The PDK used here is ASAP7 with modified .lib files: the timing, capacitance and power values were changed, while the .lef, .gds and wire RC files are unchanged. All results below are for the modified .lib, and differ from what the original PDK gives.

[config.mk]
export PLATFORM = asap7
export DESIGN_NAME = wb_port_arbiter_flat
export DESIGN_NICKNAME = d
export VERILOG_FILES = /design/src/rtl/wb_port_arbiter_pkg.sv /design/src/rtl/wb_port_arbiter_if.sv /design/src/rtl/wb_sync_fifo.sv /design/src/rtl/wb_port_arbiter.sv /design/src/flat_wrapper.sv
export SDC_FILE = /design/constraint.sdc
export NUM_CORES = 1
export LEC_CHECK = 0
export BUFFER_PORTS_ARGS = -buffer_cell BUFx2_ASAP7_75t_R
export CAP_MARGIN = 10
export CORE_MARGIN = 1
export CORE_UTILIZATION = 51
export CORNER = WC
export CTS_CLUSTER_SIZE = 12
export DETAILED_ROUTE_END_ITERATION = 7
export PLACE_DENSITY_LB_ADDON = 0.1
export SETUP_SLACK_MARGIN = 2.0
export SYNTH_ARGS = -nofsm -noshare
export SYNTH_HDL_FRONTEND = slang
export SYNTH_SLANG_ARGS = --single-unit
export WC_NLDM_LIB_FILES = /design/modified/asap7sc7p5t_AO_RVT_SS_nldm_211120.lib /design/modified/asap7sc7p5t_INVBUF_RVT_SS_nldm_220122.lib /design/modified/asap7sc7p5t_OA_RVT_SS_nldm_211120.lib /design/modified/asap7sc7p5t_SIMPLE_RVT_SS_nldm_211120.lib /design/modified/asap7sc7p5t_SEQ_RVT_SS_nldm_220123.lib
[constraint.sdc]
# times in ps, capacitances in fF
create_clock -name clk -period 375 [get_ports clk]
set_clock_uncertainty 15 [all_clocks]
set_input_delay 18.75 -clock clk [delete_from_list [all_inputs] [get_ports clk]]
set_output_delay 18.75 -clock clk [all_outputs]
set_load 1 [all_outputs]
[src/rtl/wb_port_arbiter_pkg.sv]
// Shared types and widths for the register-file writeback port arbiter.
package wb_port_arbiter_pkg;
  localparam int REG_ADDR_W = 5;
  localparam int XLEN       = 64;

  typedef struct packed {
    logic                  valid;
    logic [REG_ADDR_W-1:0] dst;
    logic [XLEN-1:0]       data;
  } wb_req_t;

  typedef struct packed {
    logic [REG_ADDR_W-1:0] dst;
    logic [XLEN-1:0]       data;
  } wb_entry_t;
endpackage

[src/rtl/wb_port_arbiter_if.sv]
// Writeback port bundle: scalar request, secondary result stream, register-file write.
interface wb_port_arbiter_if #(
    parameter int DEPTH = 4
);
    localparam int CNT_W = $clog2(DEPTH) + 1;

    logic                                      wb_valid;
    logic [wb_port_arbiter_pkg::REG_ADDR_W-1:0] wb_dst;
    logic [wb_port_arbiter_pkg::XLEN-1:0]       wb_data;
    logic                                      lr_valid;
    logic [wb_port_arbiter_pkg::REG_ADDR_W-1:0] lr_dst;
    logic [wb_port_arbiter_pkg::XLEN-1:0]       lr_data;
    logic                                      lr_ready;
    logic                                      pipe_stall;
    logic                                      rf_we;
    logic [wb_port_arbiter_pkg::REG_ADDR_W-1:0] rf_waddr;
    logic [wb_port_arbiter_pkg::XLEN-1:0]       rf_wdata;
    logic [CNT_W-1:0]                          fifo_count;

    modport master (
        output wb_valid, wb_dst, wb_data, lr_valid, lr_dst, lr_data,
        input  lr_ready, pipe_stall, rf_we, rf_waddr, rf_wdata, fifo_count
    );

    modport slave (
        input  wb_valid, wb_dst, wb_data, lr_valid, lr_dst, lr_data,
        output lr_ready, pipe_stall, rf_we, rf_waddr, rf_wdata, fifo_count
    );
endinterface

[src/rtl/wb_sync_fifo.sv]
// Synchronous FIFO of secondary writeback entries; head is read combinationally.
module wb_sync_fifo
    import wb_port_arbiter_pkg::*;
#(
    parameter int DEPTH = 4
) (
    input  logic                        clk,
    input  logic                        rstn,
    input  logic                        push,
    input  wb_entry_t                   wr_entry,
    input  logic                        pop,
    output wb_entry_t                   head,
    output logic [$clog2(DEPTH):0]      count
);
    localparam int PTR_W = $clog2(DEPTH);

    wb_entry_t        mem [DEPTH];
    logic [PTR_W-1:0] wr_ptr;
    logic [PTR_W-1:0] rd_ptr;

    always_ff @(posedge clk) begin
        if (push) mem[wr_ptr] <= wr_entry;
    end

    // Pointers wrap naturally since DEPTH is a power of two.
    always_ff @(posedge clk or negedge rstn) begin
        if (!rstn) begin
            wr_ptr <= '0;
            rd_ptr <= '0;
            count  <= '0;
        end else begin
            if (push) wr_ptr <= wr_ptr + 1'b1;
            if (pop)  rd_ptr <= rd_ptr + 1'b1;
            case ({push, pop})
                2'b10:   count <= count + 1'b1;
                2'b01:   count <= count - 1'b1;
                default: count <= count;
            endcase
        end
    end

    assign head = mem[rd_ptr];
endmodule

[src/rtl/wb_port_arbiter.sv]
// Arbitrates the single register-file write port between scalar WB and buffered secondary results.
module wb_port_arbiter
    import wb_port_arbiter_pkg::*;
#(
    parameter int DEPTH    = 4,
    parameter int MAX_WAIT = 4
) (
    input  logic              clk,
    input  logic              rstn,
    wb_port_arbiter_if.slave  bus
);
    localparam int CNT_W = $clog2(DEPTH) + 1;

    logic [CNT_W-1:0] count;
    logic [3:0]       starve_cnt;
    wb_entry_t        head;
    wb_entry_t        in_entry;
    wb_req_t          scalar;
    logic             nonempty;
    logic             push;
    logic             sec_grant;

    assign scalar   = '{valid: bus.wb_valid, dst: bus.wb_dst, data: bus.wb_data};
    assign in_entry = '{dst: bus.lr_dst, data: bus.lr_data};

    assign nonempty  = (count != '0);
    assign bus.lr_ready = (count != CNT_W'(DEPTH));
    assign push      = bus.lr_valid && bus.lr_ready;
    assign sec_grant = nonempty && (!scalar.valid || starve_cnt == 4'(MAX_WAIT));

    assign bus.pipe_stall = scalar.valid && sec_grant;
    assign bus.fifo_count = count;

    always_comb begin
        bus.rf_we    = 1'b0;
        bus.rf_waddr = '0;
        bus.rf_wdata = '0;
        if (sec_grant) begin
            bus.rf_we    = (head.dst != '0);
            bus.rf_waddr = head.dst;
            bus.rf_wdata = head.data;
        end else if (scalar.valid) begin
            bus.rf_we    = (scalar.dst != '0);
            bus.rf_waddr = scalar.dst;
            bus.rf_wdata = scalar.data;
        end
    end

    always_ff @(posedge clk or negedge rstn) begin
        if (!rstn) begin
            starve_cnt <= '0;
        end else if (!nonempty || sec_grant) begin
            starve_cnt <= '0;
        end else if (starve_cnt != 4'(MAX_WAIT)) begin
            starve_cnt <= starve_cnt + 1'b1;
        end
    end

    wb_sync_fifo #(.DEPTH(DEPTH)) u_fifo (
        .clk      (clk),
        .rstn     (rstn),
        .push     (push),
        .wr_entry (in_entry),
        .pop      (sec_grant),
        .head     (head),
        .count    (count)
    );
endmodule
[src/flat_wrapper.sv]
// flat-port wrapper written by rule: the top's interface ports become plain ports
module wb_port_arbiter_flat import wb_port_arbiter_pkg::*;
#(
    parameter int DEPTH    = 4,
    parameter int MAX_WAIT = 4
)
  (clk, rstn, bus_wb_valid, bus_wb_dst, bus_wb_data, bus_lr_valid, bus_lr_dst, bus_lr_data, bus_lr_ready, bus_pipe_stall, bus_rf_we, bus_rf_waddr, bus_rf_wdata, bus_fifo_count);
  wb_port_arbiter_if #(.DEPTH(DEPTH)) bus_i ();
  input  logic clk;
  input  logic rstn;
  input wire logic [$bits(bus_i.wb_valid)-1:0] bus_wb_valid;
  input wire logic [$bits(bus_i.wb_dst)-1:0] bus_wb_dst;
  input wire logic [$bits(bus_i.wb_data)-1:0] bus_wb_data;
  input wire logic [$bits(bus_i.lr_valid)-1:0] bus_lr_valid;
  input wire logic [$bits(bus_i.lr_dst)-1:0] bus_lr_dst;
  input wire logic [$bits(bus_i.lr_data)-1:0] bus_lr_data;
  output wire logic [$bits(bus_i.lr_ready)-1:0] bus_lr_ready;
  output wire logic [$bits(bus_i.pipe_stall)-1:0] bus_pipe_stall;
  output wire logic [$bits(bus_i.rf_we)-1:0] bus_rf_we;
  output wire logic [$bits(bus_i.rf_waddr)-1:0] bus_rf_waddr;
  output wire logic [$bits(bus_i.rf_wdata)-1:0] bus_rf_wdata;
  output wire logic [$bits(bus_i.fifo_count)-1:0] bus_fifo_count;
  assign bus_i.wb_valid = bus_wb_valid;
  assign bus_i.wb_dst = bus_wb_dst;
  assign bus_i.wb_data = bus_wb_data;
  assign bus_i.lr_valid = bus_lr_valid;
  assign bus_i.lr_dst = bus_lr_dst;
  assign bus_i.lr_data = bus_lr_data;
  assign bus_lr_ready = bus_i.lr_ready;
  assign bus_pipe_stall = bus_i.pipe_stall;
  assign bus_rf_we = bus_i.rf_we;
  assign bus_rf_waddr = bus_i.rf_waddr;
  assign bus_rf_wdata = bus_i.rf_wdata;
  assign bus_fifo_count = bus_i.fifo_count;
  wb_port_arbiter #(.DEPTH(DEPTH), .MAX_WAIT(MAX_WAIT)) u_core (.clk(clk), .rstn(rstn), .bus(bus_i));
endmodule
[asap7_excerpts/config.mk]
# Some lines of asap7/config.mk
# A value set with ?= is a default, which the design's own settings replace.
export DONT_USE_CELLS          = *x1p*_ASAP7* *xp*_ASAP7*
export DONT_USE_CELLS          += SDF* ICG*
export PLACE_DENSITY ?= 0.60
export MIN_ROUTING_LAYER       ?= M2
export MIN_CLK_ROUTING_LAYER   ?= M4
export MAX_ROUTING_LAYER       ?= M7
[asap7_excerpts/tech.lef]
# Some lines of asap7/lef/asap7_tech_1x_201209.lef
LAYER M1
  TYPE ROUTING ;
  DIRECTION VERTICAL ;
  PITCH 0.036 ;
  WIDTH 0.018 ;
END M1
LAYER M2
  TYPE ROUTING ;
  DIRECTION HORIZONTAL ;
  WIDTH 0.018 ;
  PITCH 0.045 0.036 ;
END M2
LAYER M3
  TYPE ROUTING ;
  DIRECTION VERTICAL ;
  PITCH 0.036 ;
  WIDTH 0.018 ;
END M3
LAYER M4
  TYPE ROUTING ;
  DIRECTION HORIZONTAL ;
  PITCH 0.048 ;
  WIDTH 0.024 ;
END M4
LAYER M5
  TYPE ROUTING ;
  DIRECTION VERTICAL ;
  PITCH 0.048 ;
  WIDTH 0.024 ;
END M5
LAYER M6
  TYPE ROUTING ;
  DIRECTION HORIZONTAL ;
  PITCH 0.064 ;
  WIDTH 0.032 ;
END M6
LAYER M7
  TYPE ROUTING ;
  DIRECTION VERTICAL ;
  PITCH 0.064 ;
  WIDTH 0.032 ;
  TYPE ROUTING ;
  DIRECTION VERTICAL ;
END M7
# Some lines of asap7/lef/asap7sc7p5t_28_R_1x_220121a.lef
SITE asap7sc7p5t
  CLASS CORE ;
  SIZE 0.054 BY 0.270 ;
END asap7sc7p5t
[asap7_excerpts/setRC.tcl]
# Some lines of asap7/setRC.tcl
# kohm/um and fF/um, for estimates until the routed wires are extracted.
set_layer_rc -layer M2 -resistance 4.62311E-02 -capacitance 1.84542E-01
set_layer_rc -layer M3 -resistance 3.63251E-02 -capacitance 1.53955E-01
set_layer_rc -layer M4 -resistance 2.03083E-02 -capacitance 1.89434E-01
set_layer_rc -layer M5 -resistance 1.93005E-02 -capacitance 1.71593E-01
set_layer_rc -layer M6 -resistance 1.18619E-02 -capacitance 1.76146E-01
set_layer_rc -layer M7 -resistance 1.25311E-02 -capacitance 1.47030E-01
set_wire_rc -signal -resistance 3.23151E-02 -capacitance 1.73323E-01
set_wire_rc -clock -resistance 5.13971E-02 -capacitance 1.44549E-01
[asap7_excerpts/modified/cells.lib]
/* Modified .lib (not the original ASAP7 values) */
/* An excerpt, not the whole library; the values are the modified ones that the flow read. Cells:
   for some kinds of gate, the type with the most total area after synthesis of the first run. Some
   cells of the worst setup path after synthesis of the first run are included. Delay tables are
   given for some arcs of that path, cut to the rows and columns near its slews and loads. Where
   several tables fit an arc's edges, the slowest sets its delay; tables that set no delay on this
   path are left out. The other tables are samples, cut to their first index points. All files have
   the units and conditions of the first. Everything else is left out. */
/* /design/modified/asap7sc7p5t_AO_RVT_SS_nldm_211120.lib (modified) */
library (asap7sc7p5t_AO_RVT_SS_nldm_211120) {
  delay_model : table_lookup;
  capacitive_load_unit (1,ff);
  leakage_power_unit : "1pW";
  time_unit : "1ps";
  voltage_unit : "1V";
  nom_voltage : 0.63;
  lu_table_template (delay_template_7x7_x1) {
    variable_1 : input_net_transition;
    variable_2 : total_output_net_capacitance;
  }
  power_lut_template (power_template_7x7_x1) {
    variable_1 : input_transition_time;
    variable_2 : total_output_net_capacitance;
  }
  cell (AO21x1_ASAP7_75t_R) {
    area : 0.08748;
    leakage_power () {
      value : 2042.33;
    }
    pin (Y) {
      direction : output;
      function : "(A1 * A2) + (B)";
      internal_power () {
        related_pin : "B";
        when : "(!A1 * !A2)";
        rise_power (power_template_7x7_x1) {
          index_1 ("5, 10");
          index_2 ("0.72, 1.44, 2.88");
          values ( \
            "0.0627512, 0.0648098, 0.066383", \
            "0.0609335, 0.0630717, 0.0647936" \
          );
        }
      }
    }
    pin (A1) {
      direction : input;
      capacitance : 0.43733;
    }
    pin (A2) {
      direction : input;
      capacitance : 0.449014;
    }
    pin (B) {
      direction : input;
      capacitance : 0.44977;
    }
  }
  cell (AO21x2_ASAP7_75t_R) {
    area : 0.10206;
    pin (Y) {
      direction : output;
      function : "(A1 * A2) + (B)";
      timing () {
        related_pin : "B";
        timing_sense : positive_unate;
        timing_type : combinational;
        when : "(!A1 * A2)";
        cell_rise (delay_template_7x7_x1) {
          index_1 ("5, 10, 20");
          index_2 ("1.44, 2.88, 5.76");
          values ( \
            "16.2, 19.9821, 26.9605", \
            "17.5561, 21.3077, 28.2761", \
            "20.204, 23.9749, 30.9868" \
          );
        }
      }
    }
    pin (A1) {
      direction : input;
      capacitance : 0.43771;
    }
    pin (A2) {
      direction : input;
      capacitance : 0.450233;
    }
    pin (B) {
      direction : input;
      capacitance : 0.450745;
    }
  }
}
/* /design/modified/asap7sc7p5t_INVBUF_RVT_SS_nldm_220122.lib (modified) */
library (asap7sc7p5t_INVBUF_RVT_SS_nldm_211120) {
  lu_table_template (delay_template_7x7_x1) {
    variable_1 : input_net_transition;
    variable_2 : total_output_net_capacitance;
  }
  cell (BUFx12f_ASAP7_75t_R) {
    area : 0.26244;
    leakage_power () {
      value : 29759.5;
    }
    pin (Y) {
      direction : output;
      function : "A";
    }
    pin (A) {
      direction : input;
      capacitance : 1.54481;
    }
  }
  cell (BUFx6f_ASAP7_75t_R) {
    area : 0.1458;
    pin (Y) {
      direction : output;
      function : "A";
      timing () {
        related_pin : "A";
        timing_sense : positive_unate;
        timing_type : combinational;
        cell_rise (delay_template_7x7_x1) {
          index_1 ("10, 20, 40");
          index_2 ("2.88, 5.76");
          values ( \
            "23.1085, 27.0763", \
            "26.873, 30.7419", \
            "33.6597, 37.5039" \
          );
        }
      }
    }
    pin (A) {
      direction : input;
      capacitance : 0.79466;
    }
  }
  cell (INVx1_ASAP7_75t_R) {
    area : 0.04374;
    leakage_power () {
      value : 1661.82;
    }
    pin (Y) {
      direction : output;
      function : "!A";
      timing () {
        related_pin : "A";
        timing_sense : negative_unate;
        timing_type : combinational;
        cell_rise (delay_template_7x7_x1) {
          index_1 ("5, 10, 20");
          index_2 ("0.72, 1.44, 2.88");
          values ( \
            "9.93603, 14.6233, 23.8787", \
            "11.7055, 16.4251, 25.6911", \
            "15.21, 20.0288, 29.3156" \
          );
        }
      }
    }
    pin (A) {
      direction : input;
      capacitance : 0.422499;
    }
  }
}
/* /design/modified/asap7sc7p5t_OA_RVT_SS_nldm_211120.lib (modified) */
library (asap7sc7p5t_OA_RVT_SS_nldm_211120) {
  lu_table_template (delay_template_7x7_x1) {
    variable_1 : input_net_transition;
    variable_2 : total_output_net_capacitance;
  }
  cell (OA211x2_ASAP7_75t_R) {
    area : 0.11664;
    leakage_power () {
      value : 3030.37;
    }
    pin (Y) {
      direction : output;
      function : "(A1 * B * C) + (A2 * B * C)";
    }
    pin (A1) {
      direction : input;
      capacitance : 0.321288;
    }
    pin (A2) {
      direction : input;
      capacitance : 0.341796;
    }
    pin (B) {
      direction : input;
      capacitance : 0.259109;
    }
    pin (C) {
      direction : input;
      capacitance : 0.266361;
    }
  }
  cell (OA21x2_ASAP7_75t_R) {
    area : 0.10206;
    pin (Y) {
      direction : output;
      function : "(A1 * B) + (A2 * B)";
      timing () {
        related_pin : "A2";
        timing_sense : positive_unate;
        timing_type : combinational;
        cell_rise (delay_template_7x7_x1) {
          index_1 ("20, 40");
          index_2 ("1.44, 2.88");
          values ( \
            "24.7856, 28.9225", \
            "29.3359, 33.455" \
          );
        }
      }
    }
    pin (A1) {
      direction : input;
      capacitance : 0.364234;
    }
    pin (A2) {
      direction : input;
      capacitance : 0.385476;
    }
    pin (B) {
      direction : input;
      capacitance : 0.377442;
    }
  }
}
/* /design/modified/asap7sc7p5t_SIMPLE_RVT_SS_nldm_211120.lib (modified) */
library (asap7sc7p5t_SIMPLE_RVT_SS_nldm_211120) {
  lu_table_template (delay_template_7x7_x1) {
    variable_1 : input_net_transition;
    variable_2 : total_output_net_capacitance;
  }
  power_lut_template (power_template_7x7_x1) {
    variable_1 : input_transition_time;
    variable_2 : total_output_net_capacitance;
  }
  cell (AND2x2_ASAP7_75t_R) {
    area : 0.08748;
    leakage_power () {
      value : 4291.07;
    }
    pin (Y) {
      direction : output;
      function : "(A * B)";
      timing () {
        related_pin : "B";
        timing_sense : positive_unate;
        timing_type : combinational;
        cell_rise (delay_template_7x7_x1) {
          index_1 ("10, 20");
          index_2 ("1.44, 2.88");
          values ( \
            "18.3782, 21.9011", \
            "20.3747, 23.8879" \
          );
        }
      }
    }
    pin (A) {
      direction : input;
      capacitance : 0.371422;
    }
    pin (B) {
      direction : input;
      capacitance : 0.407022;
    }
  }
  cell (AND3x2_ASAP7_75t_R) {
    area : 0.10206;
    pin (Y) {
      direction : output;
      function : "(A * B * C)";
      timing () {
        related_pin : "C";
        timing_sense : positive_unate;
        timing_type : combinational;
        cell_rise (delay_template_7x7_x1) {
          index_1 ("5, 10, 20");
          index_2 ("1.44, 2.88");
          values ( \
            "25.7054, 29.8152", \
            "26.472, 30.58", \
            "27.7564, 31.8767" \
          );
        }
      }
    }
    pin (A) {
      direction : input;
      capacitance : 0.454896;
    }
    pin (B) {
      direction : input;
      capacitance : 0.42287;
    }
    pin (C) {
      direction : input;
      capacitance : 0.450044;
    }
  }
  cell (NAND2x1_ASAP7_75t_R) {
    area : 0.08748;
    leakage_power () {
      value : 2141.79;
    }
    pin (Y) {
      direction : output;
      function : "(!A) + (!B)";
    }
    pin (A) {
      direction : input;
      capacitance : 0.998891;
    }
    pin (B) {
      direction : input;
      capacitance : 0.9984;
    }
  }
  cell (NAND2x2_ASAP7_75t_R) {
    area : 0.1458;
    pin (Y) {
      direction : output;
      function : "(!A) + (!B)";
      timing () {
        related_pin : "B";
        timing_sense : negative_unate;
        timing_type : combinational;
        cell_rise (delay_template_7x7_x1) {
          index_1 ("20, 40, 80");
          index_2 ("1.44, 2.88, 5.76");
          values ( \
            "19.6541, 24.9706, 35.6262", \
            "25.8284, 32.831, 43.8281", \
            "34.4431, 43.8469, 58.6594" \
          );
        }
      }
    }
    pin (A) {
      direction : input;
      capacitance : 1.93452;
    }
    pin (B) {
      direction : input;
      capacitance : 2.06383;
    }
  }
  cell (NOR2x1_ASAP7_75t_R) {
    area : 0.08748;
    leakage_power () {
      value : 1880.02;
    }
    pin (Y) {
      direction : output;
      function : "(!A * !B)";
      timing () {
        related_pin : "A";
        timing_sense : negative_unate;
        timing_type : combinational;
        cell_rise (delay_template_7x7_x1) {
          index_1 ("5, 10, 20");
          index_2 ("0.72, 1.44, 2.88");
          values ( \
            "12.9686, 17.2932, 25.848", \
            "14.4864, 18.8431, 27.433", \
            "17.114, 21.5033, 30.1455" \
          );
        }
      }
      internal_power () {
        related_pin : "B";
        rise_power (power_template_7x7_x1) {
          index_1 ("5, 10");
          index_2 ("0.72, 1.44");
          values ( \
            "0.139669, 0.141702", \
            "0.135924, 0.138363" \
          );
        }
      }
    }
    pin (A) {
      direction : input;
      capacitance : 0.959009;
    }
    pin (B) {
      direction : input;
      capacitance : 0.974767;
    }
  }
  cell (OR2x2_ASAP7_75t_R) {
    area : 0.08748;
    leakage_power () {
      value : 2381.07;
    }
    pin (Y) {
      direction : output;
      function : "(A) + (B)";
      timing () {
        related_pin : "A";
        timing_sense : positive_unate;
        timing_type : combinational;
        cell_rise (delay_template_7x7_x1) {
          index_1 ("5, 10");
          index_2 ("1.44, 2.88");
          values ( \
            "17.7581, 21.3703", \
            "19.0401, 22.6488" \
          );
        }
      }
    }
    pin (A) {
      direction : input;
      capacitance : 0.491955;
    }
    pin (B) {
      direction : input;
      capacitance : 0.506294;
    }
  }
  cell (TIEHIx1_ASAP7_75t_R) {
    area : 0.04374;
    leakage_power () {
      value : 2.66331;
    }
    pin (H) {
      direction : output;
      function : "1";
    }
  }
  cell (XNOR2x2_ASAP7_75t_R) {
    area : 0.16038;
    leakage_power () {
      value : 7511.11;
    }
    pin (Y) {
      direction : output;
      function : "(A * B) + (!A * !B)";
      timing () {
        related_pin : "A";
        timing_sense : positive_unate;
        timing_type : combinational;
        when : "B";
        cell_rise (delay_template_7x7_x1) {
          index_1 ("5, 10");
          index_2 ("1.44, 2.88, 5.76");
          values ( \
            "33.1927, 39.3184, 49.9026", \
            "34.5702, 40.6981, 51.2833" \
          );
        }
      }
    }
    pin (A) {
      direction : input;
      capacitance : 0.866103;
    }
    pin (B) {
      direction : input;
      capacitance : 0.824439;
    }
  }
}
/* /design/modified/asap7sc7p5t_SEQ_RVT_SS_nldm_220123.lib (modified) */
library (asap7sc7p5t_SEQ_RVT_SS_nldm_220123) {
  lu_table_template (delay_template_7x7) {
    variable_1 : input_net_transition;
    variable_2 : total_output_net_capacitance;
  }
  power_lut_template (passive_power_template_7x1) {
    variable_1 : input_transition_time;
  }
  cell (DFFASRHQNx1_ASAP7_75t_R) {
    area : 0.37908;
    pin (QN) {
      direction : output;
      function : "IQN";
      timing () {
        related_pin : "CLK";
        timing_sense : non_unate;
        timing_type : rising_edge;
        cell_fall (delay_template_7x7) {
          index_1 ("5, 10, 20");
          index_2 ("2.88, 5.76");
          values ( \
            "88.3099, 105.777", \
            "89.8875, 107.343", \
            "93.0181, 110.481" \
          );
        }
      }
    }
    pin (CLK) {
      direction : input;
      capacitance : 0.334166;
    }
    pin (D) {
      direction : input;
      capacitance : 0.406414;
    }
    pin (RESETN) {
      direction : input;
      capacitance : 0.542099;
    }
    pin (SETN) {
      direction : input;
      capacitance : 0.790336;
    }
    ff (IQN,IQNN) {
      clear : "!SETN";
      clocked_on : "CLK";
      next_state : "!D";
      preset : "!RESETN";
    }
  }
  cell (DFFHQNx1_ASAP7_75t_R) {
    area : 0.2916;
    leakage_power () {
      value : 4816.81;
    }
    pin (QN) {
      direction : output;
      function : "IQN";
    }
    pin (CLK) {
      direction : input;
      capacitance : 0.343911;
      internal_power () {
        when : "(!D * !QN)";
        fall_power (passive_power_template_7x1) {
          index_1 ("5, 10");
          values ( \
            "0.311398, 0.309947" \
          );
        }
      }
    }
    pin (D) {
      direction : input;
      capacitance : 0.404039;
    }
    ff (IQN,IQNN) {
      clocked_on : "CLK";
      next_state : "!D";
    }
  }
}
# results with the modified .lib
=== Word level (Yosys, flattened, before mapping) ===
Memory sizes are Yosys's and may differ from the RTL's.
Cells that the tools add are included.

* Register bits after elaboration: 11
* Bits in writable memories: 276
* Input port bits: 142
* Output and inout port bits: 75
* Memories kept: 1

* Add/subtract/negate cells: 5
* Equal/unequal tests: 5
* Muxes and demuxes: 11
* Reduce and logical (&&, ||, !) cells: 12

{| class="wikitable"
|+ Memories
! name !! depth !! width !! read ports !! clocked after memory_dff !! wr ports !! RTL line !! RTL
|-
| u_core.u_fifo.mem || 4 || 69 || 1 || 0 || 1 || wb_sync_fifo.sv:17 || <nowiki>wb_entry_t mem [DEPTH];</nowiki>
|}

{| class="wikitable"
|+ Operator list
! operator !! count
|-
| 2-to-1 mux 64 bit || 2
|-
| 2-to-1 mux 5 bit || 2
|-
| nonzero test 5 bit || 2
|-
| 2-to-1 mux 4 bit || 2
|-
| case mux 3 bit (2 select lines) || 1
|-
| adder 2 x 1 -> 2 bit (second input constant) || 2
|-
| adder 4 x 1 -> 4 bit (second input constant) || 1
|-
| equality test 4 x 3 -> 1 bit (second input constant) || 1
|-
| 2-to-1 mux 1 bit || 4
|-
| inequality test 4 x 3 -> 1 bit (second input constant) || 1
|-
| nonzero test 2 bit || 2
|-
| adder 3 x 1 -> 3 bit (second input constant) || 1
|-
| logical AND 1 bit || 3
|-
| inequality test 3 bit (second input constant) || 1
|-
| nonzero test 3 bit || 1
|-
| subtractor 3 x 1 -> 3 bit (second input constant) || 1
|-
| equality test 2 x 1 -> 1 bit (second input constant) || 1
|-
| equality test 2 bit (second input constant) || 1
|-
| zero test 1 bit || 2
|-
| logical OR 1 bit || 2
|}

=== Logic depth before layout (Yosys ltp) ===
Gate-level depths: netlist of the first run.

* Depth in word-level cells: 5
* Mapped depth: 8

=== By module ===
A second synthesis of the first run with hierarchy kept.

* Cells, all modules: 1655
* Area, all modules: 211.031 um2

{| class="wikitable"
|+ By module, submodules not included
! module !! instances !! cells an instance !! area an instance (um2) !! sequential area each (um2)
|-
| wb_sync_fifo || 1 || 1386 || 184.976 || 83.135
|-
| wb_port_arbiter || 1 || 269 || 26.054 || 1.516
|}

=== Least setup slack after synthesis of the first run ===
Ideal clock, no wire load.

* Path kind: register to register
* Start point: reg u_core.u_fifo.count[1]
* End point: mem u_core.u_fifo.mem[0][22] (netlist bit)
* Setup time: 22.9 ps
* Arrival time: 298.3 ps
* Required time: 337.1 ps
* Path slack: 38.7 ps
* Cell stages (with the launch flop): 9
* Clock period less this slack: 336.3 ps
* Path through: DFFASRHQNx1 NAND2x2 OA21x2 BUFx6f AND3x2 BUFx6f BUFx6f AND2x2 AO21x2

* Cells in the longest elaborated chain, start to end: 4

{| class="wikitable"
|+ RTL lines
! what !! RTL line !! RTL
|-
| from (decl) || wb_sync_fifo.sv:13 || <nowiki>output logic [$clog2(DEPTH):0] count</nowiki>
|-
| from (signal assigned) || wb_sync_fifo.sv:35 || <nowiki>2'b10: count <= count + 1'b1;</nowiki>
|-
| from (signal assigned) || wb_sync_fifo.sv:36 || <nowiki>2'b01: count <= count - 1'b1;</nowiki>
|-
| from (signal assigned) || wb_sync_fifo.sv:37 || <nowiki>default: count <= count;</nowiki>
|-
| inequality test 3 bit || wb_port_arbiter.sv:27 || <nowiki>assign bus.lr_ready = (count != CNT_W'(DEPTH));</nowiki>
|-
| logical AND 1 bit || wb_port_arbiter.sv:28 || <nowiki>assign push = bus.lr_valid && bus.lr_ready;</nowiki>
|-
| 2-to-1 mux 1 bit || wb_sync_fifo.sv:22 || <nowiki>if (push) mem[wr_ptr] <= wr_entry;</nowiki>
|-
| 2-to-1 mux 1 bit (implied by the code) || wb_sync_fifo.sv:22 ||
|-
| to (decl) || wb_sync_fifo.sv:17 ||
|}

Every way passes these cells.

=== Worst setup path in the final report of the first run ===
* Start point: reg u_core.u_fifo.rd_ptr[0]
* End point: out bus_rf_we

* Cells in the longest elaborated chain, start to end: 3

{| class="wikitable"
|+ RTL lines
! what !! RTL line !! RTL
|-
| from (decl) || wb_sync_fifo.sv:19 || <nowiki>logic [PTR_W-1:0] rd_ptr;</nowiki>
|-
| from (signal assigned) || wb_sync_fifo.sv:33 || <nowiki>if (pop) rd_ptr <= rd_ptr + 1'b1;</nowiki>
|-
| memory read (4 x 69 bit) || n/a ||
|-
| nonzero test 5 bit || wb_port_arbiter.sv:39 || <nowiki>bus.rf_we = (head.dst != '0);</nowiki>
|-
| 2-to-1 mux 1 bit || wb_port_arbiter.sv:38 || <nowiki>if (sec_grant) begin</nowiki>
|-
| to (decl) || flat_wrapper.sv:19 || <nowiki>output wire logic [$bits(bus_i.rf_we)-1:0] bus_rf_we;</nowiki>
|}

Every way passes these cells.

=== Cells and area after synthesis of the first run, for the excerpt's cell types ===
{| class="wikitable"
|+ Cells by type
! library cell !! count !! area of all instances (um2)
|-
| DFFHQNx1 || 276 || 80.482
|-
| AO21x1 || 394 || 34.467
|-
| NOR2x1 || 278 || 24.319
|-
| AO21x2 || 90 || 9.185
|-
| OA211x2 || 71 || 8.281
|-
| AND2x2 || 73 || 6.386
|-
| INVx1 || 144 || 6.299
|-
| NAND2x1 || 70 || 6.124
|-
| BUFx12f || 22 || 5.774
|-
| DFFASRHQNx1 || 11 || 4.170
|-
| BUFx6f || 25 || 3.645
|-
| XNOR2x2 || 6 || 0.962
|-
| OA21x2 || 5 || 0.510
|-
| OR2x2 || 5 || 0.437
|-
| NAND2x2 || 1 || 0.146
|-
| AND3x2 || 1 || 0.102
|-
| TIEHIx1 || 1 || 0.044
|-
| types not in the excerpt (15) || 174 || 15.222
|-
| total || 1647 || 206.555
|}

=== Cell delays on the worst setup path before layout of the first run ===
Ideal clock, no wire load.

* Path kind: register to register
* Launch clock arrival: 0.0 ps

{| class="wikitable"
|+ Arcs
! library cell !! pins !! transitions !! input transition (ps) !! load (fF) !! cell delay (ps)
|-
| DFFASRHQNx1 || CLK -> QN || rise -> fall || 0.0 || 4.24 || 95.0
|-
| NAND2x2 || B -> Y || fall -> rise || 61.9 || 1.62 || 31.6
|-
| OA21x2 || A2 -> Y || rise -> rise || 34.9 || 0.79 || 26.3
|-
| BUFx6f || A -> Y || rise -> rise || 11.1 || 5.40 || 27.0
|-
| AND3x2 || C -> Y || rise -> rise || 19.6 || 2.59 || 31.0
|-
| BUFx6f || A -> Y || rise -> rise || 19.2 || 4.41 || 28.6
|-
| BUFx6f || A -> Y || rise -> rise || 17.3 || 4.07 || 27.5
|-
| AND2x2 || B -> Y || rise -> rise || 16.5 || 0.45 || 17.3
|-
| AO21x2 || B -> Y || rise -> rise || 7.3 || 0.40 || 14.1
|}

* Arrival time: 298.3 ps
* Required time: 337.1 ps
* Path slack: 38.7 ps

# results with the modified .lib
==> results of run 1 <==
layer usage:
metal	vias up	wire, um	global-route usage (%)	part of all wire [%]
M1	6577	-	-	-
M2	8631	1970	27.6	41
M3	780	2230	23.2	47
M4	190	374	2.53	7.9
M5	0	181	3.14	3.8
M6	0	0	0	0
M7	-	0	0	0
cells by family (layout without fill, tap and decap cells):
kind of cell / after synthesis / count (layout) / share of synthesized area (%)
xor gates and xnor gates: 8 / 8 / 0.628
other: 1 / 11 / 0.0212
buffers and inverters: 280 / 888 / 11.0
and+or+nand+nor: 508 / 509 / 21.8
DFF: 287 / 287 / 41.0
AOI/OAI and AO/OA: 563 / 563 / 25.6
what timing repair did:
action,in CTS,in global routing
endpoints found under the setup margin,72,93
setup buffers,9,3
gates cloned,17,4
hold buffers,359,6
pin swaps,3,10
hold endpoints to repair,297,16
gates resized for setup,117,29
cell type report:
| cell class | instances | area [um2] | area share [%] |
|---|---|---|---|
| inverters | 145 | 6.40 | 2.41 |
| well taps | 148 | 4.32 | 1.62 |
| tie cells | 11 | 0.481 | 0.181 |
| repair buffers | 670 | 59.4 | 22.4 |
| clock buffers | 71 | 9.70 | 3.65 |
| clock inverters | 2 | 0.146 | 0.0549 |
| multi-input cells | 1080 | 101 | 37.8 |
| flip-flops and latches | 287 | 84.7 | 31.9 |
placed cells by master (no fill, tap or decap), drive strengths merged:
master	synthesis	layout
AO21	484	484
AND2	73	73
OR2	5	5
INV	145	147
NOR2	278	278
OAI21	1	1
OA21	5	5
OR5	2	2
NAND2	71	71
AOI21	1	1
OR3	2	2
DFFASRHQN	11	11
XOR2	1	1
BUF	135	741
OA31	1	1
OA211	71	71
NAND3	2	2
TIEHI	1	11
DFFHQN	276	276
AND3	75	76
XNOR2	7	7
worst max-delay path: stages (launching register included):
cell and delay (ps):
DFFASRHQNx1 78, BUFx6f 37, BUFx12f 32, NAND2x2 13
OA211x2 37, AO21x1 32, OR5x1 47, OA21x2 27
BUFx6f 25
path summary, 6_finish.rpt:
| check | end | cells after the start | slack [ps] | from |
|---|---|---|---|---|
| min in group asynchronous | u_core.u_fifo.rd_ptr[0] | 7 | 23 | rstn |
| hold / removal | u_core.u_fifo.count[0] | 7 | 18 | bus_lr_valid |
| hold reg to reg | u_core.u_fifo.mem[0][45] | 2 | 62 | u_core.u_fifo.mem[0][45] |
| setup reg to reg | u_core.u_fifo.mem[1][53] | 7 | 16 | u_core.u_fifo.count[1] |
| max in group asynchronous | u_core.starve_cnt[0] | 7 | 294 | rstn |
| setup / recovery | bus_rf_we | 8 | -127 | u_core.u_fifo.rd_ptr[0] |
synthesized netlist by cell type (all sizes together):
library cell | instances | area, um2
OA21 | 5 | 0.510
NAND3 | 2 | 0.452
INV | 145 | 6.36
DFFASRHQN | 11 | 4.17
AO21 | 484 | 43.7
DFFHQN | 276 | 80.5
XNOR2 | 7 | 1.14
NOR2 | 278 | 24.3
AOI21 | 1 | 0.117
OA211 | 71 | 8.28
OA31 | 1 | 0.219
OR3 | 2 | 0.175
TIEHI | 1 | 0.0437
OAI21 | 1 | 0.117
AND3 | 75 | 6.69
BUF | 135 | 16.3
NAND2 | 71 | 6.27
AND2 | 73 | 6.39
XOR2 | 1 | 0.160
OR5 | 2 | 0.233
OR2 | 5 | 0.437
flip-flops by register name (all words and copies together) (netlist names):
name,count
u_core.u_fifo.count,3
u_core.starve_cnt,4
u_core.u_fifo.wr_ptr,2
u_core.u_fifo.rd_ptr,2
u_core.u_fifo.mem,276
where the power goes:
part	switching, mW	internal (mW)
registers	0.235	0.957
logic	0.899	1.02
clock network	0.211	0.262
total	1.34	2.24
==> flow_summary.yaml, run 1 <==
detailed_routing:
  initialDrtViolationCount: 350
  drcViolationCount: 0
  vias: 16178
  vias_per_cell: 6.70
  drt_wl_total_um: 4760
  antenna_left: 0
  first_pass_iters: 4
  post_drt_wl_per_cell_um: 1.97
die:
  rows: 74
  die_y_um: 22.1
  core_um2: 401
  die_w_um: 22.1
  ioPinCount: 217
  dieArea_um2: 489
  initial_utilization_pct: 51.5
yosys:
  synth_area_um2: 207
  syn_area_per_cell_um2: 0.125
  syn_inst: 1647
  ys_seq_elements: 287
  ys_types: 32
  ys_seq_area_share_pct: 41.0
  yosys_warnings: 1
placed_design:
  dp.cells: 1943
  portBuffers: 216
  gp_congestion: 0.540
  dpl.hpwl_um: 2780
  placed_area_um2: 219
  post-place-ws_ps: 0.364
finish:
  fin_cells: 2414
  nNetsFinal: 2381
  area_delta_synth_final_pct: 28.6
  drive_above_1_share_pct: 45.1
  fin_area_um2: 266
  utilization_pct: 66.2
  fillers: 2184
  num_antenna_cells: 0
clock_tree:
  path_clk_slew_ps: 20
  clk_path_buf_depth: 3
  insertion_delay_ps: 139
  numCtsBuffers: 44
  clock_sinks: 287
  cts_tree: "built"
  htree_num_levels: 2
  cts_root_buffer: "BUFx4"
grt:
  grt_pass1_vias: 15367
  track_usage_pct: 11.6
  grt_first_pass_wirelength_um: 7440
  grt_max_degree: 72
  grt-ovfl-total: 0
worst_setup_path:
  critPathRequiredTime_ps: 341
  cp-start-kind: "flip-flop"
  cp.arrival_ps: 468
  end_kind: "output pin"
  cp_max_fo: 10
  setup.worst_path.class: "flip-flop to output pin"
timing:
  rsz0062_at_grt: "true"
  relSlewSlack_pct: 49.2
  setup_viol: 71
  hold_viol_final: 0
  final.setup.tns_ps: -7622
  finalCritPeriodShare_pct: 134
  worst_slack_ps: -127
  slew_violations: 0
  min_period_ps: 502
  fmax_ghz: 1.99
  hold_ws_ps: 18.0
  worstMarginPinSlew_ps: 163
pwr:
  power_mw: 3.59
  power_leakage_nw: 6330
  peakVddDrop_mv: 4.44
  power_density_mw_per_mm2: 13500
run_status:
  violations: "setup timing"
  status: "complete, but fails checks"
worst_hold_path:
  hold_class: "primary input to flip-flop"
flow_run:
  cap_violations: 0
Power figures use the tool's default switching activity.
==> inputs of run 2 (changes only) <==
--- a/config.mk
+++ b/config.mk
@@ -8,10 +8,11 @@
 export BUFFER_PORTS_ARGS = -buffer_cell BUFx2_ASAP7_75t_R
 export CAP_MARGIN = 10
 export CORE_MARGIN = 1
-export CORE_UTILIZATION = 51
+export CORE_UTILIZATION = 35
 export CORNER = WC
 export CTS_CLUSTER_SIZE = 12
 export DETAILED_ROUTE_END_ITERATION = 7
+export GPL_ROUTABILITY_DRIVEN = 0
 export PLACE_DENSITY_LB_ADDON = 0.1
 export SETUP_SLACK_MARGIN = 2.0
 export SYNTH_ARGS = -nofsm -noshare
# results with the modified .lib
==> run 2 against run 1 <==
Effect of this change:
- the flow still finishes with violations (setup timing)
- global-route usage is 2.9 points lower
- clock power grew 1%
- routed wire length is 9.9% higher
- cell area is 0.19% lower
- final cell count fell by 2.7%
- combinational power grew 3%
- die area rose by 41%
- first-iteration DRC count is 28% lower
- worst setup slack improved by 13 ps
- count of clock-buffer cells in the layout down 41
- hold slack worse by 4.5 ps
==> flow_summary.yaml, run 2 (synthesis results as in run 1) <==
clock_tree:
  numCtsBuffers: 27
  insertion_delay_ps: 128
  clock_sinks: 287
  clk_path_buf_depth: 3
  path_clk_slew_ps: 17
  cts_root_buffer: "BUFx8"
  cts_tree: "built"
  htree_num_levels: 1
grt:
  grt_max_degree: 45
  grt_first_pass_wirelength_um: 7830
  grt-ovfl-total: 0
  track_usage_pct: 8.68
  grt_pass1_vias: 15051
timing:
  worstMarginPinSlew_ps: 121
  fmax_ghz: 2.04
  hold_viol_final: 0
  hold_ws_ps: 13.5
  min_period_ps: 490
  finalCritPeriodShare_pct: 131
  rsz0062_at_grt: "true"
  setup_viol: 72
  slew_violations: 0
  worst_slack_ps: -115
  relSlewSlack_pct: 62.3
placed_design:
  dp.cells: 1978
  post-place-ws_ps: 6.13
  dpl.hpwl_um: 3100
  placed_area_um2: 221
  portBuffers: 216
pwr:
  power_density_mw_per_mm2: 13800
  power_leakage_nw: 6590
  power_mw: 3.67
  peakVddDrop_mv: 3.42
detailed_routing:
  vias_per_cell: 6.73
  wl_m2_um: 2320
  drcViolationCount: 0
  dr_wl_m3_um: 2430
  drt_wl_total_um: 5240
  initialDrtViolationCount: 251
  antenna_left: 0
  wl_m4_um: 304
  first_pass_iters: 5
  vias: 15810
  post_drt_wl_per_cell_um: 2.23
worst_setup_path:
  path_common_cell: "BUFx6f"
  critPathRequiredTime_ps: 341
  path_cells: "BUFx6f, BUFx6f, NAND2x1, OA211x2, AO21x1, OR5x1, OA21x2, BUFx6f"
  crit_buf_inv: 3
  timing.rr.end: "u_core.u_fifo.rd_ptr[0]"
  cp-start-kind: "flip-flop"
  rr_startpoint: "u_core.starve_cnt[0]"
  cp.arrival_ps: 456
  reg2reg_slack_ps: -3
  crit_path_max_incr_delay_ps: 77
  end_kind: "output pin"
  reg2reg_depth: 7
  cpMaxStageDelayCell: "DFFASRHQNx1"
  crit_family: "buffers and inverters"
  cp_max_fo: 10
  setup.worst_path.class: "flip-flop to output pin"
finish:
  fillers: 2953
  register_area_um2: 84.7
  multi_input_area_um2: 101
  reg_top3: "u_core.u_fifo.mem: 276 flops, u_core.starve_cnt: 4 flops, u_core.u_fifo.count: 3 flops"
  num_antenna_cells: 0
  area_delta_synth_final_pct: 28.3
  final_common_cell: "BUFx2"
  largest_reg_flops: 276
  drive_above_1_share_pct: 43.1
  top_register: "u_core.u_fifo.mem"
  final_cell_mix: "BUFx2 (460), AO21x1 (394), DFFHQNx1 (276), NOR2x1 (273), INVx1 (143)"
  nNetsFinal: 2311
  fin_area_um2: 265
  fin_cells: 2348
flow_run:
  cap_violations: 0
die:
  die_y_um: 26.3
  dieArea_um2: 691
  core_um2: 583
  rows: 89
  die_w_um: 26.3
  initial_utilization_pct: 35.5
  ioPinCount: 217
worst_hold_path:
  hold_class: "primary input to flip-flop"
  hold-path-cell-count: 6
  hold_path_end: "u_core.u_fifo.mem[3][42]"
  hp-start: "bus_lr_data[42]"
run_status:
  status: "complete, but fails checks"
  violations: "setup timing"
==> run 2: changes by cell type in the layout (fill, tap and decap cells not counted), sizes merged <==
cell	previous run	this run
BUF	741	647
INV	147	145
==> run 2: worst reg2reg max path, delay by kind of cell, from the launching register on <==
| kind | cells | stage delay (ps) |
|---|---|---|
| buffers and inverters | 3 | 98 |
| XOR/XNOR | 1 | 43 |
| AND/OR/NAND/NOR | 2 | 69 |
| AO/OA/AOI/OAI | 1 | 40 |
| flip-flops | 1 | 84 |
==> run 2: how the worst max path moves through the flow <==
stage / startpoint / to / slack [ps] / cells after the start
after detailed placement: u_core.u_fifo.rd_ptr[0] / bus_rf_wdata[20] / 6 / 7
after floorplan: u_core.u_fifo.count[1] / u_core.u_fifo.mem[0][22] / 39 / 8
after global routing: u_core.u_fifo.rd_ptr[0] / bus_rf_we / -134 / 8
after global placement: u_core.u_fifo.rd_ptr[0] / bus_rf_wdata[62] / 8 / 7
final: u_core.u_fifo.rd_ptr[0] / bus_rf_we / -115 / 8
after CTS: u_core.u_fifo.rd_ptr[0] / bus_rf_we / -118 / 8
==> run 2: per-stage QoR <==
stage | setup TNS, ps | utilization, %
after floorplan | 0 | -
after global placement | 0 | 37.9
after detailed placement | 0 | 37.9
after CTS | -7276 | 44.7
after global routing | -8328 | 45.5
final | -6843 | 45.5
==> run 2: layout make-up <==
| type | instances | area share, % |
|---|---|---|
| inverter | 145 | 2.41 |
| tie | 11 | 0.181 |
| sequential | 287 | 31.9 |
| multi-input combinational | 1080 | 38.2 |
| timing repair buffer | 617 | 22.2 |
| tap | 178 | 1.96 |
| clock buffer | 30 | 3.18 |
==> run 2: timing repair <==
action	CTS	global route
endpoints found under the hold margin	297	0
gates resized for setup	139	55
endpoints found under the setup margin	71	191
setup buffers	15	10
hold buffers	292	0
pin swaps	19	8
gates cloned	18	9
==> run 2: where the power goes <==
| part | leakage (nW) | internal (mW) | total, mW | switching [mW] |
|---|---|---|---|---|
| clock network | 480 | 0.265 | 0.479 | 0.214 |
| logic | 4800 | 1.06 | 1.99 | 0.927 |
| registers | 1310 | 0.959 | 1.20 | 0.236 |
| total | 6590 | 2.28 | 3.67 | 1.38 |
==> run 2: per-layer routing <==
metal	vias to the layer above	part of all wire [%]	GRT usage [%]
M1	6412	-	-
M4	162	5.8	1.63
M6	0	0.019	0
M3	632	46	17.3
M7	-	0	0
M2	8602	44	21.2
M5	2	3.3	2.19
==> inputs of run 3 (changes only) <==
--- a/config.mk
+++ b/config.mk
@@ -15,6 +15,7 @@
 export GPL_ROUTABILITY_DRIVEN = 0
 export PLACE_DENSITY_LB_ADDON = 0.1
 export SETUP_SLACK_MARGIN = 2.0
+export SLEW_MARGIN = 30
 export SYNTH_ARGS = -nofsm -noshare
 export SYNTH_HDL_FRONTEND = slang
 export SYNTH_SLANG_ARGS = --single-unit
==> constraint.sdc (replaced) <==
# times in ps, capacitances in fF
create_clock -name clk -period 563 [get_ports clk]
set_clock_uncertainty 15 [all_clocks]
set_input_delay 28.15 -clock clk [delete_from_list [all_inputs] [get_ports clk]]
set_output_delay 28.15 -clock clk [all_outputs]
set_load 1 [all_outputs]
# results with the modified .lib
==> run 3 against run 2 <==
Effect of this change:
- combinational power shrank 41%
- global-route usage is 0.72 points lower
- sequential cell count stayed put
- critical path depth shrank 1
- register-to-register slack better by 110 ps
- largest cell class unchanged
- hold slack got worse by 8.1 ps
- the flow now finishes without violations
- critical path type unchanged
- first-iteration DRC count is 2.4% higher
- cell area decreased by 4.9%
- clock power is 34% lower
- sequential power decreased by 34%
- via count fell by 3.2%
==> flow_summary.yaml, run 3 (synthesis results as in run 1) <==
run_status:
  status: "finished clean"
timing:
  setup_viol: 0
  relSlewSlack_pct: 37.4
  hold_viol_final: 0
  final.setup.tns_ps: 0
  rsz0062_at_grt: "false"
  slew_violations: 0
  finalCritPeriodShare_pct: 95.8
  fmax_ghz: 1.85
  worstMarginPinSlew_ps: 200
  hold_ws_ps: 5.33
  min_period_ps: 539
worst_setup_path:
  critPathRequiredTime_ps: 520
  end_kind: "output pin"
  cpMaxStageDelayCell: "DFFASRHQNx1"
  crit_buf_inv: 2
  cp_max_fo: 56
  timing.rr.end: "u_core.u_fifo.mem[3][39]"
  reg2reg_slack_ps: 108
  path_cells: "BUFx8, NAND2x1, OA211x2, AO21x1, OR5x1, OA21x2, BUFx2"
  critPathCapture: "bus_rf_we"
  setup.worst_path.start: "u_core.u_fifo.rd_ptr[0]"
  cp-start-kind: "flip-flop"
  crit_family: "buffers and inverters"
  reg2reg_depth: 7
  setup.worst_path.class: "flip-flop to output pin"
  rr_startpoint: "u_core.u_fifo.count[1]"
  cp.arrival_ps: 496
  crit_path_max_incr_delay_ps: 80
  cp.depth: 7
die:
  die_y_um: 26.3
  initial_utilization_pct: 35.5
  dieArea_um2: 691
  die_w_um: 26.3
  core_um2: 583
  ioPinCount: 217
  rows: 89
clock_tree:
  cts_root_buffer: "BUFx8"
  htree_num_levels: 1
  post-cts-setup-buffer-count: 0
  numCtsBuffers: 27
  cts_tree: "built"
  path_clk_slew_ps: 16
  clk_path_buf_depth: 3
  clock_sinks: 287
  insertion_delay_ps: 128
finish:
  nNetsFinal: 2300
  fillers: 3029
  final_cell_mix: "BUFx2 (570), AO21x1 (394), NOR2x1 (278), DFFHQNx1 (276), INVx1 (144)"
  num_antenna_cells: 0
  area_delta_synth_final_pct: 22.1
  reg_top3: "u_core.u_fifo.mem: 276 flops, u_core.starve_cnt: 4 flops, u_core.u_fifo.count: 3 flops"
  largest_reg_flops: 276
  final_common_cell: "BUFx2"
  top_register: "u_core.u_fifo.mem"
  drive_above_1_share_pct: 41.4
detailed_routing:
  first_pass_iters: 3
  drt_wl_total_um: 4670
  drcViolationCount: 0
  post_drt_wl_per_cell_um: 2.00
  vias_per_cell: 6.55
  initialDrtViolationCount: 257
  antenna_left: 0
  vias: 15310
placed_design:
  dpl.hpwl_um: 2870
  portBuffers: 216
pwr:
  power_density_mw_per_mm2: 9090
  peakVddDrop_mv: 2.62
  power_leakage_nw: 5620
grt:
  grt_first_pass_wirelength_um: 7340
  grt_pass1_vias: 14887
  grt_max_degree: 72
  track_usage_pct: 7.96
  grt-ovfl-total: 0
flow_run:
  cap_violations: 0
worst_hold_path:
  hold_class: "primary input to flip-flop"
==> run 3: cell count changes in the layout (fill, tap and decap cells not counted), moves of 3 or more <==
cell	delta
BUFx2	+110
BUFx3	-49
BUFx12f	-41
BUFx6f	-29
NAND2x1	+22
NAND2x2	-22
NOR2x1	+5
NOR2x2	-5
AND2x2	+3
AND2x4	-3
BUFx4	-3
==> run 3: final cells by class <==
class / count / area [um2] / share of cell area [%]
clock buffers: 30 / 8.44 / 3.35
inverters: 145 / 6.36 / 2.52
multi-input cells: 1079 / 99.2 / 39.3
flip-flops and latches: 287 / 84.7 / 33.6
well taps: 178 / 5.19 / 2.06
tie cells: 11 / 0.481 / 0.191
repair buffers: 607 / 47.8 / 19.0
==> run 3: worst reg2reg max path, stage delays in order, from the launching register on <==
cell         delay, ps
DFFASRHQNx1        102
NAND2x2             35
OA211x2             36
AND2x2              92
BUFx6f              91
NOR2x1              21
AO21x1              24
BUFx2               27
==> run 3: how the worst min path moves through the flow <==
stage	start	endpoint	slack (ps)	cells past startpoint
2_1_floorplan	rstn	u_core.starve_cnt[0]	-11	0
3_3_place_gp	rstn	u_core.u_fifo.count[0]	28	1
3_5_place_dp	rstn	u_core.u_fifo.count[0]	27	1
4_1_cts	bus_lr_data[46]	u_core.u_fifo.mem[1][46]	0.1	5
5_1_grt	bus_lr_data[47]	u_core.u_fifo.mem[1][47]	0.1	5
6_report	bus_lr_data[27]	u_core.u_fifo.mem[1][27]	5	5
==> run 3: where the power goes <==
| group | leakage (nW) | internal, mW | switching [mW] |
|---|---|---|---|
| clock | 480 | 0.177 | 0.140 |
| sequential | 1310 | 0.639 | 0.151 |
| combinational | 3830 | 0.616 | 0.564 |
==> run 3: timing repair <==
action	in CTS	in global routing
setup endpoints to repair	0	26
hold endpoints to repair	297	4
hold buffers	349	3
gates resized for setup	0	10
==> run 3: layer usage <==
metal  up-vias  global-route usage, %  routed length (um)  part of all wire, %
M7           -                      0                   0                    0
M2        8214                   19.3                2100                   45
M6           0                      0                   0                    0
M1        6387                      -                   -                    -
M5           2                   2.10                 170                  3.6
M4         170                   1.46                 247                  5.3
M3         537                   15.9                2150                   46
==> run 3: through the flow <==
stage | power (mW) | std cells | instance area (um2) | util [%] | worst slack (ps)
3_5_place_dp | 1.91 | 1954 | 217 | 37.3 | 139
6_report | 2.29 | 2337 | 252 | 43.3 | 23.8
3_3_place_gp | 1.90 | 1952 | 217 | 37.2 | 142
2_1_floorplan | 1.76 | 1657 | 207 | - | 226
4_1_cts | 2.31 | 2333 | 251 | 43.1 | 4.93
5_1_grt | 2.42 | 2337 | 252 | 43.3 | 2.93
